File: config.mk
export PLATFORM = asap7
export DESIGN_NAME = alu_issue_ctrl
export DESIGN_NICKNAME = d
export VERILOG_FILES = /design/src/rtl/alu_pkg.sv /design/src/rtl/alu_regfile.sv /design/src/rtl/alu_issue_ctrl.sv
export SDC_FILE = /design/constraint.sdc
export NUM_CORES = 1
export LEC_CHECK = 0
export ABC_AREA = 1
export BUFFER_PORTS_ARGS = -buffer_cell BUFx3_ASAP7_75t_R
export CAP_MARGIN = 20
export CORE_ASPECT_RATIO = 0.6
export CORE_UTILIZATION = 60
export CORNER = TC
export DETAILED_ROUTE_END_ITERATION = 8
export PLACE_DENSITY = 0.82
export SLEW_MARGIN = 20
export SYNTH_ARGS = -nofsm -noshare
export SYNTH_HDL_FRONTEND = slang
export SYNTH_SLANG_ARGS = --single-unit
File: constraint.sdc
# times in ps, capacitances in fF
create_clock -name clk -period 390 [get_ports clk]
set_input_delay 19.5 -clock clk [delete_from_list [all_inputs] [get_ports clk]]
set_output_delay 19.5 -clock clk [all_outputs]
set_load 3 [all_outputs]
File: src/rtl/alu_pkg.sv
// Shared definitions for the ALU issue controller: widths, instruction
// layout, function codes, controller states and decode helpers.
package alu_pkg;

   localparam int unsigned DATA_W = 16;
   localparam int unsigned RA_W   = 3;
   localparam int unsigned NREGS  = 8;
   localparam int unsigned OP_W   = 4;
   localparam int unsigned IMM5_W = 5;

   // Instruction field offsets
   localparam int unsigned FUNC_LSB = 12;
   localparam int unsigned RD_LSB   = 9;
   localparam int unsigned RA_LSB   = 6;
   localparam int unsigned IMM_BIT  = 5;
   localparam int unsigned RB_LSB   = 0;

   localparam logic [OP_W-1:0] FUNC_ADD = 4'h0;
   localparam logic [OP_W-1:0] FUNC_ADC = 4'h1;
   localparam logic [OP_W-1:0] FUNC_SUB = 4'h2;
   localparam logic [OP_W-1:0] FUNC_SBC = 4'h3;
   localparam logic [OP_W-1:0] FUNC_AND = 4'h4;
   localparam logic [OP_W-1:0] FUNC_OR  = 4'h5;
   localparam logic [OP_W-1:0] FUNC_XOR = 4'h6;
   localparam logic [OP_W-1:0] FUNC_NOT = 4'h7;
   localparam logic [OP_W-1:0] FUNC_SHL = 4'h8;
   localparam logic [OP_W-1:0] FUNC_SHR = 4'h9;

   // Instruction word; low[4:0] is imm5 when imm=1, low[2:0] is rb when imm=0
   typedef struct packed {
      logic [OP_W-1:0]   func;
      logic [RA_W-1:0]   rd;
      logic [RA_W-1:0]   ra;
      logic              imm;
      logic [IMM5_W-1:0] low;
   } instr_t;

   typedef enum logic [1:0] {
      IDLE = 2'd0,
      READ = 2'd1,
      EXEC = 2'd2,
      WB   = 2'd3
   } state_e;

   // Arithmetic funcs are the only ones that update the carry flag
   function automatic logic is_arith(input logic [OP_W-1:0] func);
      return (func == FUNC_ADD) || (func == FUNC_ADC) ||
             (func == FUNC_SUB) || (func == FUNC_SBC);
   endfunction

   function automatic logic is_reserved(input logic [OP_W-1:0] func);
      return func > FUNC_SHR;
   endfunction

   // Carry-chained funcs feed the flag into the ALU carry input
   function automatic logic uses_carry_in(input logic [OP_W-1:0] func);
      return (func == FUNC_ADC) || (func == FUNC_SBC);
   endfunction

endpackage

File: src/rtl/alu_regfile.sv
// 8x16 register file: two asynchronous read ports, one synchronous write port.
// r0 always reads as zero and writes to it are dropped.
// Ports:
//   clk, rst_n              clock, async active-low reset (clears all registers)
//   rd_a_addr_i/rd_a_data_o read port A
//   rd_b_addr_i/rd_b_data_o read port B
//   we_i, wr_addr_i, wr_data_i  write port
module alu_regfile
   import alu_pkg::*;
(
   input  logic              clk,
   input  logic              rst_n,
   input  logic [RA_W-1:0]   rd_a_addr_i,
   output logic [DATA_W-1:0] rd_a_data_o,
   input  logic [RA_W-1:0]   rd_b_addr_i,
   output logic [DATA_W-1:0] rd_b_data_o,
   input  logic              we_i,
   input  logic [RA_W-1:0]   wr_addr_i,
   input  logic [DATA_W-1:0] wr_data_i
);

   logic [DATA_W-1:0] regs_q [NREGS];

   // Storage update; entry 0 is never written so it stays at its reset zero
   always_ff @(posedge clk or negedge rst_n) begin
      if (!rst_n) begin
         for (int i = 0; i < int'(NREGS); i++) begin
            regs_q[i] <= '0;
         end
      end else if (we_i && (wr_addr_i != '0)) begin
         regs_q[wr_addr_i] <= wr_data_i;
      end
   end

   assign rd_a_data_o = (rd_a_addr_i == '0) ? '0 : regs_q[rd_a_addr_i];
   assign rd_b_data_o = (rd_b_addr_i == '0) ? '0 : regs_q[rd_b_addr_i];

endmodule

File: src/rtl/alu_issue_ctrl.sv
// Multi-cycle issue controller for a combinational 16-bit ALU. Accepts one
// instruction per handshake, presents operands, captures the ALU result,
// writes it back and maintains the carry flag. Four cycles per instruction.
// Ports:
//   clk, rst_n                       clock, async active-low reset
//   instr_valid/instr_ready/instr    instruction handshake
//   alu_a/alu_b/alu_op/alu_cin       ALU operands (registered)
//   alu_result/alu_cout              ALU outputs (combinational from ALU)
//   wb_en/wb_addr/wb_data            register write-back (one-cycle pulse)
//   done/illegal                     retire pulse, reserved-opcode flag
//   carry_flag                       current carry flag
module alu_issue_ctrl
   import alu_pkg::*;
(
   input  logic              clk,
   input  logic              rst_n,
   input  logic              instr_valid,
   output logic              instr_ready,
   input  logic [DATA_W-1:0] instr,
   output logic [DATA_W-1:0] alu_a,
   output logic [DATA_W-1:0] alu_b,
   output logic [OP_W-1:0]   alu_op,
   output logic              alu_cin,
   input  logic [DATA_W-1:0] alu_result,
   input  logic              alu_cout,
   output logic              wb_en,
   output logic [RA_W-1:0]   wb_addr,
   output logic [DATA_W-1:0] wb_data,
   output logic              done,
   output logic              illegal,
   output logic              carry_flag
);

   state_e            state_q, state_d;
   logic [OP_W-1:0]   func_q, func_d;
   logic [RA_W-1:0]   rd_q, rd_d;
   logic              ready_q, ready_d;
   logic [DATA_W-1:0] alu_a_q, alu_a_d;
   logic [DATA_W-1:0] alu_b_q, alu_b_d;
   logic [OP_W-1:0]   alu_op_q, alu_op_d;
   logic              alu_cin_q, alu_cin_d;
   logic              cout_q, cout_d;
   logic              wb_en_q, wb_en_d;
   logic [RA_W-1:0]   wb_addr_q, wb_addr_d;
   logic [DATA_W-1:0] wb_data_q, wb_data_d;
   logic              done_q, done_d;
   logic              illegal_q, illegal_d;
   logic              carry_q, carry_d;

   instr_t            in_w;
   logic [DATA_W-1:0] rf_a_c;
   logic [DATA_W-1:0] rf_b_c;

   assign in_w = instr_t'(instr);

   // Operands are read straight from the offered word so the ALU inputs are
   // already stable in the first cycle after the accept edge.
   alu_regfile u_regfile (
      .clk         (clk),
      .rst_n       (rst_n),
      .rd_a_addr_i (in_w.ra),
      .rd_a_data_o (rf_a_c),
      .rd_b_addr_i (in_w.low[RA_W-1:0]),
      .rd_b_data_o (rf_b_c),
      .we_i        (wb_en_q),
      .wr_addr_i   (wb_addr_q),
      .wr_data_i   (wb_data_q)
   );

   // Next-state and next-output decode
   always_comb begin
      state_d   = state_q;
      func_d    = func_q;
      rd_d      = rd_q;
      alu_a_d   = alu_a_q;
      alu_b_d   = alu_b_q;
      alu_op_d  = alu_op_q;
      alu_cin_d = alu_cin_q;
      cout_d    = cout_q;
      wb_en_d   = 1'b0;
      wb_addr_d = wb_addr_q;
      wb_data_d = wb_data_q;
      done_d    = 1'b0;
      illegal_d = 1'b0;
      carry_d   = carry_q;

      case (state_q)
         IDLE: begin
            if (instr_valid && ready_q) begin
               func_d    = in_w.func;
               rd_d      = in_w.rd;
               alu_a_d   = rf_a_c;
               alu_b_d   = in_w.imm ? DATA_W'(in_w.low) : rf_b_c;
               alu_op_d  = in_w.func;
               alu_cin_d = uses_carry_in(in_w.func) ? carry_q : 1'b0;
               state_d   = READ;
            end
         end
         READ: begin
            state_d = EXEC;
         end
         EXEC: begin
            // Capture the settled ALU outputs and stage the write-back
            wb_data_d = alu_result;
            cout_d    = alu_cout;
            wb_addr_d = rd_q;
            wb_en_d   = !is_reserved(func_q);
            illegal_d = is_reserved(func_q);
            done_d    = 1'b1;
            state_d   = WB;
         end
         WB: begin
            if (is_arith(func_q)) begin
               carry_d = cout_q;
            end
            state_d = IDLE;
         end
         default: begin
            state_d = IDLE;
         end
      endcase

      ready_d = (state_d == IDLE);
   end

   // State and output registers
   always_ff @(posedge clk or negedge rst_n) begin
      if (!rst_n) begin
         state_q   <= IDLE;
         func_q    <= '0;
         rd_q      <= '0;
         ready_q   <= 1'b1;
         alu_a_q   <= '0;
         alu_b_q   <= '0;
         alu_op_q  <= '0;
         alu_cin_q <= 1'b0;
         cout_q    <= 1'b0;
         wb_en_q   <= 1'b0;
         wb_addr_q <= '0;
         wb_data_q <= '0;
         done_q    <= 1'b0;
         illegal_q <= 1'b0;
         carry_q   <= 1'b0;
      end else begin
         state_q   <= state_d;
         func_q    <= func_d;
         rd_q      <= rd_d;
         ready_q   <= ready_d;
         alu_a_q   <= alu_a_d;
         alu_b_q   <= alu_b_d;
         alu_op_q  <= alu_op_d;
         alu_cin_q <= alu_cin_d;
         cout_q    <= cout_d;
         wb_en_q   <= wb_en_d;
         wb_addr_q <= wb_addr_d;
         wb_data_q <= wb_data_d;
         done_q    <= done_d;
         illegal_q <= illegal_d;
         carry_q   <= carry_d;
      end
   end

   assign instr_ready = ready_q;
   assign alu_a       = alu_a_q;
   assign alu_b       = alu_b_q;
   assign alu_op      = alu_op_q;
   assign alu_cin     = alu_cin_q;
   assign wb_en       = wb_en_q;
   assign wb_addr     = wb_addr_q;
   assign wb_data     = wb_data_q;
   assign done        = done_q;
   assign illegal     = illegal_q;
   assign carry_flag  = carry_q;

endmodule

* After elaboration in Yosys (flattened, before gate mapping)
Index checks and enable logic that the tools add are counted.
Operators by class: add/subtract/negate cells 0, multipliers 0, div/mod/pow operators 0, order comparisons 5, equality and inequality tests 8, shifts and indexed selects 0, mux-type cells 18, bitwise gates (word level) 3, reductions and logical operators 16
Operator list (number):
- 128-bit bitwise mux | 1
- 16-bit 2-to-1 mux | 8
- 16-bit binary-select mux with 3-bit select | 2
- 16-bit demux with 3-bit select | 1
- 4-bit by 2-bit == test with 1-bit output, second input constant | 3
- 4-bit greater-or-equal comparator, second input constant | 3
- 3-bit NOT with 4-bit output | 3
- 4-bit by 1-bit == test with 1-bit output, second input constant | 2
- 2-bit case mux with 4 select lines | 1
- 3-bit logical NOT | 2
- 2-bit == test, second input constant | 2
- 4-bit greater-than comparator, second input constant | 1
- 2-bit logical NOT | 2
- 4-bit logical NOT | 1
- 1-bit logical OR | 4
- 4-bit by 1-bit less-than comparator with 1-bit output, second input constant | 1
- 1-bit 2-to-1 mux | 4
- 2-bit AND reduction | 2
- 1-bit logical AND | 3
- 3-bit nonzero test | 1
- 2-bit by 1-bit == test with 1-bit output, second input constant | 1
- 2-bit 2-to-1 mux | 1
- 1-bit logical NOT | 1
Word-level totals: register bits 195, latch bits 0, RAM bits 0, ROM bits 0, input port bits 36, output and inout bits 61, logic and storage cells 72, memories kept 0

* Longest topological paths before layout
Gate-level depths: netlist (run 1).
depth after elaboration 6, depth in mapped cells 8, mapped depth without buffers 6

* Hierarchy
A second synthesis (run 1) with hierarchy kept.
Unflattened totals: cells, all modules 1285, area, all modules 166.985 µm²
By module, submodules not included:
- alu_regfile | times used 1, cells an instance 939, area an instance 118.229 µm², sequential area each 42.457 µm²
- alu_issue_ctrl | times used 1, cells an instance 346, area an instance 48.756 µm², sequential area each 25.398 µm²

* Least setup slack after synthesis (run 1)
No wires, ideal clock.
kind flip-flop to flip-flop, start point register state_q[1], end point register alu_a_q[10], in the netlist alu_a[10], library setup time 24.2 ps, arrival time 202.1 ps, data required time 365.8 ps, setup slack 163.7 ps, stages on the path, launching flop included 7, path buffers 2, clock period less this slack 226.3 ps, path through DFFASRHQNx1 > AND2x4 > NAND2x2 > BUFx6f > BUFx6f > NAND2x1 > OAI21x1
Between the ends: longest elaborated chain between the ends 2
Ends and longest elaborated chain:
- from (decl) | line alu_issue_ctrl.sv:34 | state_e state_q, state_d;
- from (signal assigned) | line alu_issue_ctrl.sv:145 | state_q <= state_d;
- 2-bit logical NOT | line alu_issue_ctrl.sv:87 | case (state_q)
- 2-bit AND reduction (no line)
- to (signal assigned) | line alu_issue_ctrl.sv:149 | alu_a_q <= alu_a_d;
- to (decl) | line alu_issue_ctrl.sv:38 | logic [DATA_W-1:0] alu_a_q, alu_a_d;
Every way passes these cells. A chain may end at the register's enable or synchronous reset.

* Worst setup path in the final report (run 1)
start point register state_q[1], end point register rd_q[0]
Between the ends: longest elaborated chain between the ends 2
Ends and longest elaborated chain:
- 2-bit logical NOT | line alu_issue_ctrl.sv:87
- 2-bit AND reduction (no line)
- to (signal assigned) | line alu_issue_ctrl.sv:147 | rd_q <= rd_d;
- to (decl) | line alu_issue_ctrl.sv:36 | logic [RA_W-1:0] rd_q, rd_d;
Every way passes these cells.

==> results.sh, run 1 <==
export IMPL_routed_via_density=7.215
export IMPL_critical_path_arrival_ps=373
export IMPL_die_x_um=22.42
export IMPL_port_buffers=96
export IMPL_grt_use_m4=0.04138
export IMPL_final_period_utilization=0.7726
export IMPL_setup_viol=0
export IMPL_fin_nets=1474
export IMPL_fp_dieH_um=14.25
export IMPL_fin_tns_setup_ps=0
export IMPL_fmax_ghz=3.319
export IMPL_grt_max_degree=60
export IMPL_final_instance_count_excl_fill=1541
export IMPL_fin_util=0.7149
export IMPL_top_usage_layer="M2"
export IMPL_outcome="finished clean"
export IMPL_grt_ovfl_total=0
export IMPL_routed_via_count=11120
export IMPL_grt_pass1_vias=9976
export IMPL_cts_tree="built"
export IMPL_cts_setup_buffers=0
export IMPL_hp_class="input port to flip-flop"
export IMPL_rsz0062_at_grt="false"
export IMPL_start_util=0.6067
export IMPL_powerDensity_mw_per_mm2=15260
export IMPL_gp_congestion=0.5768
export IMPL_cts_buffer_depth=2
export IMPL_drt_total_wl_um=3366
export IMPL_hpwl_um=2176
export IMPL_grt_pass1_wl_um=5331
export IMPL_crit_type="flip-flop to flip-flop"
export IMPL_synth_seq_cells=179
export IMPL_dr_pass1_iters=5
export IMPL_ff2ff_setup_slack_ps=89
export IMPL_cap_violations=0
export IMPL_num_rows=45
export IMPL_clock_latency_ps=89
export IMPL_yosys_warnings=1
export IMPL_cts_buffers=17
export IMPL_drc=0
export IMPL_area_growth_syn_to_layout_pct=17.83
export IMPL_syn_avg_cell_area_sq_um=0.1376
export IMPL_dieArea_sq_um=319.4
export IMPL_critPathCaptureType="flip-flop"
export IMPL_dp_cells=1392
export IMPL_final_area_sq_um=176.8
export IMPL_m3_usage=0.2390
export IMPL_mappedNetlistArea_sq_um=150.1
export IMPL_peakVddDrop_mv=4.576
export IMPL_fin_crit_ps=301.3
export IMPL_coreArea_sq_um=247.4
export IMPL_leakagePower_nw=114.0
export IMPL_worstPathMaxFanout=28
export IMPL_final_hold_viol_count=0
export IMPL_wl_per_cell_um=2.184
export IMPL_place_area_sq_um=163.1
export IMPL_grt_usage=0.1310
export IMPL_cts_root_buffer="BUFx4"
export IMPL_htreeDepth=4
export IMPL_skew_ps=6.443
export IMPL_synth_cell_types=27
export IMPL_drtIter0Drc=279
export IMPL_critPathRequiredTime_ps=462
export IMPL_drtAntennaViolNets=0
export IMPL_tightestPinTransition_ps=241.9
export IMPL_start_kind="flip-flop"
export IMPL_max_slew_margin=0.2441
export IMPL_drv_slew=0
export IMPL_clkTransAtPathRegs_ps=20
export IMPL_io_pins=97
export IMPL_grt_util_m2=0.3367
export IMPL_diodes=0
export IMPL_synth_cells=1091
export IMPL_clock_sinks=179
export IMPL_ys_seq_area_frac=0.4522
export IMPL_final_layout_size_suffix_gt1_frac=0.2095
[registers in the layout, summed over array words and instances (netlist names)]
name              flops
instr_ready           1
alu_op                4
wb_data              16
wb_addr               3
alu_cin               1
wb_en                 1
done                  1
u_regfile.regs_q    112
alu_b                16
cout_q                1
rd_q                  3
alu_a                16
illegal               1
state_q               2
carry_flag            1
[worst paths after layout]
path	from	end	cells after the start
worst max-delay path	state_q[1]$_DFF_PN0_	rd_q[0]$_DFFE_PN0P_	6
worst min-delay path	instr[14]	alu_op[2]$_DFFE_PN0P_	5
worst max register to register	state_q[1]$_DFF_PN0_	rd_q[0]$_DFFE_PN0P_	6
worst min register to register	alu_op[0]$_DFFE_PN0P_	alu_op[0]$_DFFE_PN0P_	2
max in group asynchronous	rst_n	instr_ready$_DFF_PN1_	6
min in group asynchronous	rst_n	u_regfile.regs_q[100]$_DFFE_PN0P_	6
[timing repair]
action                    in CTS  in global routing
hold buffers                 114                  3
gates resized for setup        0                  0
hold endpoints to repair      97                  5
[cells by family (layout without fill, tap and decap cells)]
family,Yosys count,after routing,share of synthesized area
AO/OA/AOI/OAI,421,421,0.2827
buffers and inverters,191,373,0.08219
flip-flops,179,179,0.4522
AND/OR/NAND/NOR,299,299,0.1826
other,1,179,0.0002915
[Yosys cell counts]
cell type,n,area [sq um]
AO21x1,234,20.47
NOR2x1,211,18.46
DFFASRHQNx1,179,67.86
INVx1,108,4.724
OAI21x1,101,11.78
AOI21x1,78,9.098
NAND2x1,45,3.937
BUFx2,37,2.697
AND2x2,21,1.837
BUFx6f,15,2.187
BUFx3,14,1.225
BUFx4f,8,0.9331
AND3x4,7,1.429
INVx2,7,0.4082
AND3x1,4,0.3499
OA21x2,4,0.4082
AOI211x1,3,0.5249
NOR2x2,3,0.4374
OR3x1,3,0.2624
NOR3x1,2,0.3208
AND2x4,1,0.1458
INVx3,1,0.07290
INVx4,1,0.08748
NAND2x2,1,0.1458
OAI22x1,1,0.1458
OR2x2,1,0.08748
TIEHIx1,1,0.04374
[final cells by class]
type                            count  area, sq um
Clock inverter                     10       0.8602
Timing Repair Buffer              224        18.21
Tie cell                          179        7.829
Tap cell                           90        2.624
Inverter                          117        5.307
Multi-Input combinational cell    720        69.84
Clock buffer                       22        4.301
Fill cell                        1298        70.52
Sequential cell                   179        67.86
[placed cells by master, fill, tap and decap left out, drive strengths merged]
cell type and instances:
AND2 22, AND3 11, AO21 234, AOI21 78, AOI211 3, BUF 246
DFFASRHQN 179, INV 127, NAND2 46, NOR2 214, NOR3 2, OA21 4
OAI21 101, OAI22 1, OR2 1, OR3 3, TIEHI 179
[through the flow]
stage                     setup slack (ps)  power [mW]  hold slack [ps]
after CTS                            95.22       2.693           0.2801
after detailed placement             107.2       2.187            36.68
after floorplan                      163.7       1.937           -7.168
final                                88.69       2.699            4.442
after global placement               109.3       2.169            38.01
after global routing                 79.41       2.792           0.4339
[metal layers]
layer | wire, um | up-vias | share of wire
M1 | - | 4048 | -
M2 | 1201 | 6014 | 0.36
M3 | 1546 | 962 | 0.46
M4 | 539 | 95 | 0.16
M5 | 79 | 0 | 0.023
M6 | 0 | 0 | 0
M7 | 0 | - | 0
[critical path, stage by stage, from the launching register on]
cell and delay [ps]:
DFFASRHQNx1 77, AND2x4 35, NAND2x2 40, INVx4 59
NOR2x1 23, AO21x1 21, BUFx2 19
[report_power, final]
part	internal [mW]	switching, mW
registers	0.830	0.214
clock network	0.238	0.211
logic	0.545	0.660
Power figures use the tool's default switching activity.
==> run 2, diff against run 1 <==
clock period = 300 ps   (was 390 ps; I/O delays follow)
==> run 2 against run 1 <==
Against the previous run: flip-flop and latch count is the same; clock power grew 36%; register-to-register slack lost 80 ps; power grew 32%; clock skew shrank 0.80 ps; critical path depth grew 3; sequential share of layout area shrank 0.53 points; non-clock buffer count grew 16; die area is the same; final area grew 1.4%; hold slack lost 1.6 ps.
==> results.sh, run 2 (synthesized netlist as in run 1, its figures left out) <==
export IMPL_clock_latency_ps=87
export IMPL_port_buffers=96
export IMPL_cap_violations=0
export IMPL_switching_power_mw=1.407
export IMPL_area_growth_syn_to_layout_pct=19.48
export IMPL_tightestPinTransition_ps=163.2
export IMPL_wl_m4_um=546
export IMPL_clock_sinks=179
export IMPL_routed_via_density=7.288
export IMPL_fin_tns_setup_ps=0
export IMPL_worstPathMaxFanout=21
export IMPL_final_common_cell="AO21x1"
export IMPL_wl_m3_um=1629
export IMPL_diodes=0
export IMPL_coreArea_sq_um=247.4
export IMPL_ff2ff_setup_slack_ps=9
export IMPL_peakVddDrop_mv=6.733
export IMPL_final_area_sq_um=179.3
export IMPL_final_layout_size_suffix_gt1_frac=0.2176
export IMPL_largest_reg_flops=112
export IMPL_p_seq_frac=0.380
export IMPL_routed_via_count=11340
export IMPL_hpwl_um=2191
export IMPL_r2r_start="state_q[1]$_DFF_PN0_"
export IMPL_wl_per_cell_um=2.219
export IMPL_layout_common_cells="AO21x1, NOR2x1, DFFASRHQNx1, TIEHIx1, BUFx2"
export IMPL_place_area_sq_um=164.2
export IMPL_num_rows=45
export IMPL_die_x_um=22.42
export IMPL_htreeDepth=4
export IMPL_outcome="finished clean"
export IMPL_start_kind="flip-flop"
export IMPL_grt_ovfl_total=0
export IMPL_leakagePower_nw=117.6
export IMPL_cts_root_buffer="BUFx4"
export IMPL_cts_buffer_depth=2
export IMPL_p_int_mw=2.151
export IMPL_drt_total_wl_um=3452
export IMPL_drv_slew=0
export IMPL_rsz0062_at_grt="false"
export IMPL_fin_total_pwr_mw=3.558
export IMPL_fin_crit_ps=291.3
export IMPL_whs_endpoint="alu_op[0]$_DFFE_PN0P_"
export IMPL_rr_worst_depth=9
export IMPL_reg2reg_to="alu_b[3]$_DFFE_PN0P_"
export IMPL_sw_frac_of_total=0.3953
export IMPL_critPathRequiredTime_ps=367
export IMPL_powerDensity_mw_per_mm2=19840
export IMPL_final_hold_viol_count=0
export IMPL_critPathCaptureType="flip-flop"
export IMPL_grt_usage=0.1326
export IMPL_start_util=0.6067
export IMPL_cts_buffers=17
export IMPL_p_comb_frac=0.449
export IMPL_cts_tree="built"
export IMPL_regMostFlops="u_regfile.regs_q"
export IMPL_dr_pass1_iters=4
export IMPL_io_pins=97
export IMPL_hold_path_cell_count=6
export IMPL_wl_m2_um=1207
export IMPL_fin_util=0.7249
export IMPL_drc=0
export IMPL_skew_ps=5.643
export IMPL_p_clk_frac=0.171
export IMPL_fin_nets=1490
export IMPL_hold_path_startpoint="instr[12]"
export IMPL_max_slew_margin=0.4901
export IMPL_grt_pass1_vias=10040
export IMPL_pre_cts_ws_ps=45.81
export IMPL_hp_class="input port to flip-flop"
export IMPL_final_period_utilization=0.9710
export IMPL_setup_viol=0
export IMPL_dieArea_sq_um=319.4
export IMPL_fp_dieH_um=14.25
export IMPL_drtIter0Drc=348
export IMPL_gp_congestion=0.5740
export IMPL_postLayoutSetupSlackWorst_ps=8.712
export IMPL_clkTransAtPathRegs_ps=18
export IMPL_drtAntennaViolNets=0
export IMPL_grt_max_degree=78
export IMPL_fmax_ghz=3.433
export IMPL_post_cts_resize_count=0
export IMPL_crit_type="flip-flop to flip-flop"
export IMPL_grt_pass1_wl_um=5383
export IMPL_critical_path_arrival_ps=359
==> run 2: cell types whose count changed in the layout (fill, tap and decap cells not counted) <==
cell	before	now
INVx4	4	2
BUFx10	18	23
BUFx2	117	124
INVx5	3	1
BUFx3	101	103
INVx3	5	4
BUFx16f	0	2
BUFx6f	5	9
==> run 2: metrics by stage <==
| step | instances | hold WS [ps] |
|---|---|---|
| after floorplan | 1269 | -11.67 |
| after global placement | 1399 | 35.62 |
| after detailed placement | 1399 | 34.97 |
| after CTS | 1552 | 0.5329 |
| after global routing | 1556 | 0.8773 |
| final | 1556 | 2.825 |
==> run 2: power by group through the flow <==
stage,sequential [mW],combinational (mW),clock [mW]
after floorplan,1.33,1.19,0
after global placement,1.36,1.47,0
after detailed placement,1.36,1.49,0
after CTS,1.35,1.59,0.609
after global routing,1.37,1.68,0.628
final,1.35,1.60,0.609
==> run 2: how the worst max path moves through the flow <==
stage / from / to / slack, ps / cells past startpoint
6_report: state_q[1]$_DFF_PN0_ / alu_b[3]$_DFFE_PN0P_ / 9 / 9
5_1_grt: state_q[0]$_DFF_PN0_ / alu_b[3]$_DFFE_PN0P_ / 3 / 9
3_5_place_dp: instr[6] / alu_a[3]$_DFFE_PN0P_ / 46 / 6
2_1_floorplan: state_q[1]$_DFF_PN0_ / alu_a[10]$_DFFE_PN0P_ / 74 / 6
3_3_place_gp: instr[6] / alu_a[10]$_DFFE_PN0P_ / 53 / 6
4_1_cts: state_q[1]$_DFF_PN0_ / alu_b[3]$_DFFE_PN0P_ / 7 / 9
==> run 2: per-layer routing <==
layer,global-route usage,vias to the layer above,share of wire
M1,-,4079,-
M2,0.3407,6188,0.35
M3,0.2527,973,0.47
M4,0.03607,98,0.16
M5,0.02307,2,0.019
M6,0,0,0.00087
M7,0,-,0
==> run 2: worst max-delay path: stages, from the launching register on <==
cell and delay [ps]:
DFFASRHQNx1 72, AND2x4 33, NAND2x2 24, BUFx6f 35
AO21x1 24, BUFx2 18, NAND2x1 7, BUFx2 20
OAI21x1 8, BUFx2 20
==> run 2: repair_timing <==
item / in CTS / in global routing
setup endpoints to repair: 0 / 1
setup buffers: 0 / 1
hold buffers: 122 / 1
hold endpoints to repair: 108 / 7
==> run 2: area by class of cell <==
type / instances / area, sq um
Clock inverter: 5 / 0.4082
Clock buffer: 26 / 4.986
Sequential cell: 179 / 67.86
Inverter: 117 / 5.307
Fill cell: 1289 / 68.04
Tap cell: 90 / 2.624
Tie cell: 179 / 7.829
Multi-Input combinational cell: 720 / 69.84
Timing Repair Buffer: 240 / 20.46
==> run 3, diff against run 2 <==
GPL_TIMING_DRIVEN = 0   (was default)
SETUP_SLACK_MARGIN = 10.0   (was default)
==> run 3 against run 2 <==
Against the previous run: wire length is 15% higher; non-clock buffer count is 47 higher; maximum frequency is 5.6% higher; count of clock-buffer cells in the layout is 7 lower; sequential share of layout area is 0.90 points lower; first-iteration DRC count is 7.2% lower; combinational power is 3% higher; utilization is 1.8 points higher; die area stayed put; global-route usage is 2.0 points higher; clock power is 5.4% lower; power is 0.76% higher.
==> results.sh, run 3 (synthesized netlist as in run 1, its figures left out) <==
export IMPL_outcome="finished clean"
export IMPL_htreeDepth=4
export IMPL_cts_setup_buffers=0
export IMPL_ff2ff_setup_slack_ps=24
export IMPL_critPathRequiredTime_ps=370
export IMPL_fp_dieH_um=14.25
export IMPL_start_util=0.6067
export IMPL_final_hold_viol_count=0
export IMPL_drc=0
export IMPL_final_layout_size_suffix_gt1_frac=0.2417
export IMPL_diodes=0
export IMPL_grt_usage=0.1523
export IMPL_grt_pass1_wl_um=5988
export IMPL_setup_viol=0
export IMPL_max_slew_margin=0.5501
export IMPL_peakVddDrop_mv=7.156
export IMPL_layout_common_cells="AO21x1, NOR2x1, DFFASRHQNx1, TIEHIx1, BUFx2"
export IMPL_skew_ps=6.176
export IMPL_port_buffers=91
export IMPL_drtAntennaViolNets=0
export IMPL_routed_via_count=11840
export IMPL_fin_crit_ps=275.8
export IMPL_crit_type="flip-flop to flip-flop"
export IMPL_regArea_sq_um=67.86
export IMPL_powerDensity_mw_per_mm2=19520
export IMPL_cp_common_cell="BUFx2"
export IMPL_wl_per_cell_um=2.485
export IMPL_cts_buffer_depth=2
export IMPL_fillerInstances=1297
export IMPL_grt_ovfl_total=0
export IMPL_grt_max_degree=57
export IMPL_critPathSlowestCell="DFFASRHQNx1"
export IMPL_cts_root_buffer="BUFx4"
export IMPL_rsz0062_at_grt="false"
export IMPL_hp_class="input port to async pin"
export IMPL_gp_congestion=0.6319
export IMPL_critPathCaptureType="flip-flop"
export IMPL_num_rows=45
export IMPL_final_area_sq_um=183.7
export IMPL_fin_nets=1537
export IMPL_fin_tns_setup_ps=0
export IMPL_cap_violations=0
export IMPL_routed_via_density=7.384
export IMPL_worstPathMaxFanout=10
export IMPL_path_cells="AND2x4, NAND2x2, BUFx6f, AO21x1, BUFx2, NAND2x1, OAI21x1, BUFx2"
export IMPL_hpwl_um=2927
export IMPL_dieArea_sq_um=319.4
export IMPL_final_period_utilization=0.9194
export IMPL_drv_slew=0
export IMPL_drtIter0Drc=323
export IMPL_io_pins=97
export IMPL_die_x_um=22.42
export IMPL_hold_buffers=119
export IMPL_slowest_delay_ps=78
export IMPL_coreArea_sq_um=247.4
export IMPL_largest_reg_flops=112
export IMPL_grt_pass1_vias=10380
export IMPL_final_common_cell="AO21x1"
export IMPL_area_growth_syn_to_layout_pct=22.39
export IMPL_postLayoutSetupSlackWorst_ps=24.18
export IMPL_start_kind="flip-flop"
export IMPL_critPathLaunch="state_q[1]$_DFF_PN0_"
export IMPL_tightestPinTransition_ps=144.0
export IMPL_dr_pass1_iters=4
export IMPL_cts_tree="built"
export IMPL_regMostFlops="u_regfile.regs_q"
export IMPL_drt_total_wl_um=3986
export IMPL_post_cts_resize_count=0
export IMPL_critical_path_arrival_ps=346
export IMPL_clock_sinks=179
export IMPL_clock_latency_ps=89
export IMPL_fmax_ghz=3.626
export IMPL_r2r_start="state_q[1]$_DFF_PN0_"
export IMPL_pre_cts_ws_ps=45.96
export IMPL_multi_input_area_sq_um=69.84
export IMPL_clkTransAtPathRegs_ps=19
export IMPL_cts_buffers=17
export IMPL_leakagePower_nw=125.2
export IMPL_place_area_sq_um=169.8
## run 3: power by group
group | switching (mW) | internal (mW) | total [mW]
Sequential | 0.284 | 1.08 | 1.36
Combinational | 0.903 | 0.745 | 1.65
Clock | 0.292 | 0.284 | 0.576
## run 3: layout make-up
| type | instances | area share |
|---|---|---|
| well taps | 90 | 0.01429 |
| repair buffers | 213 | 0.09803 |
| tie cells | 179 | 0.04263 |
| inverters | 117 | 0.02881 |
| clock inverters | 13 | 0.007700 |
| clock buffers | 19 | 0.02056 |
| flip-flops and latches | 179 | 0.3694 |
| plain buffers | 74 | 0.03834 |
| multi-input cells | 720 | 0.3802 |
## run 3: metrics by stage
| step | cells | utilization | power [mW] | hold slack [ps] |
|---|---|---|---|---|
| 6_report | 1604 | 0.7426 | 3.585 | 3.040 |
| 5_1_grt | 1604 | 0.7426 | 3.692 | 3.273 |
| 4_1_cts | 1604 | 0.7426 | 3.565 | 3.362 |
| 3_5_place_dp | 1453 | 0.6865 | 2.913 | 15.45 |
| 3_3_place_gp | 1450 | 0.6810 | 2.886 | 38.15 |
| 2_1_floorplan | 1269 | - | 2.519 | -11.67 |
## run 3: critical path: cells and delay by family, from the launching register on
kind                   cells  cell delay, ps
DFF                        1              78
and+or+nand+nor            3              75
buffers and inverters      3              71
AOI/OAI and AO/OA          2              28
## run 3: metal layers
metal / GRT usage / share of wire / routed length, um
M7: 0 / 0.00025 / 1
M3: 0.2633 / 0.43 / 1707
M5: 0.02433 / 0.018 / 73
M4: 0.09193 / 0.23 / 897
M2: 0.3782 / 0.33 / 1301
M6: 0 / 0.0010 / 4
## run 3: path summary, 6_finish.rpt
kind | depth (start not counted) | endpoint
setup / recovery | 8 | alu_b[3]$_DFFE_PN0P_
hold / removal | 5 | alu_b[4]$_DFFE_PN0P_
setup reg to reg | 8 | alu_b[3]$_DFFE_PN0P_
hold reg to reg | 2 | alu_op[0]$_DFFE_PN0P_
max in group asynchronous | 7 | u_regfile.regs_q[15]$_DFFE_PN0P_
min in group clk | 6 | alu_b[4]$_DFFE_PN0P_
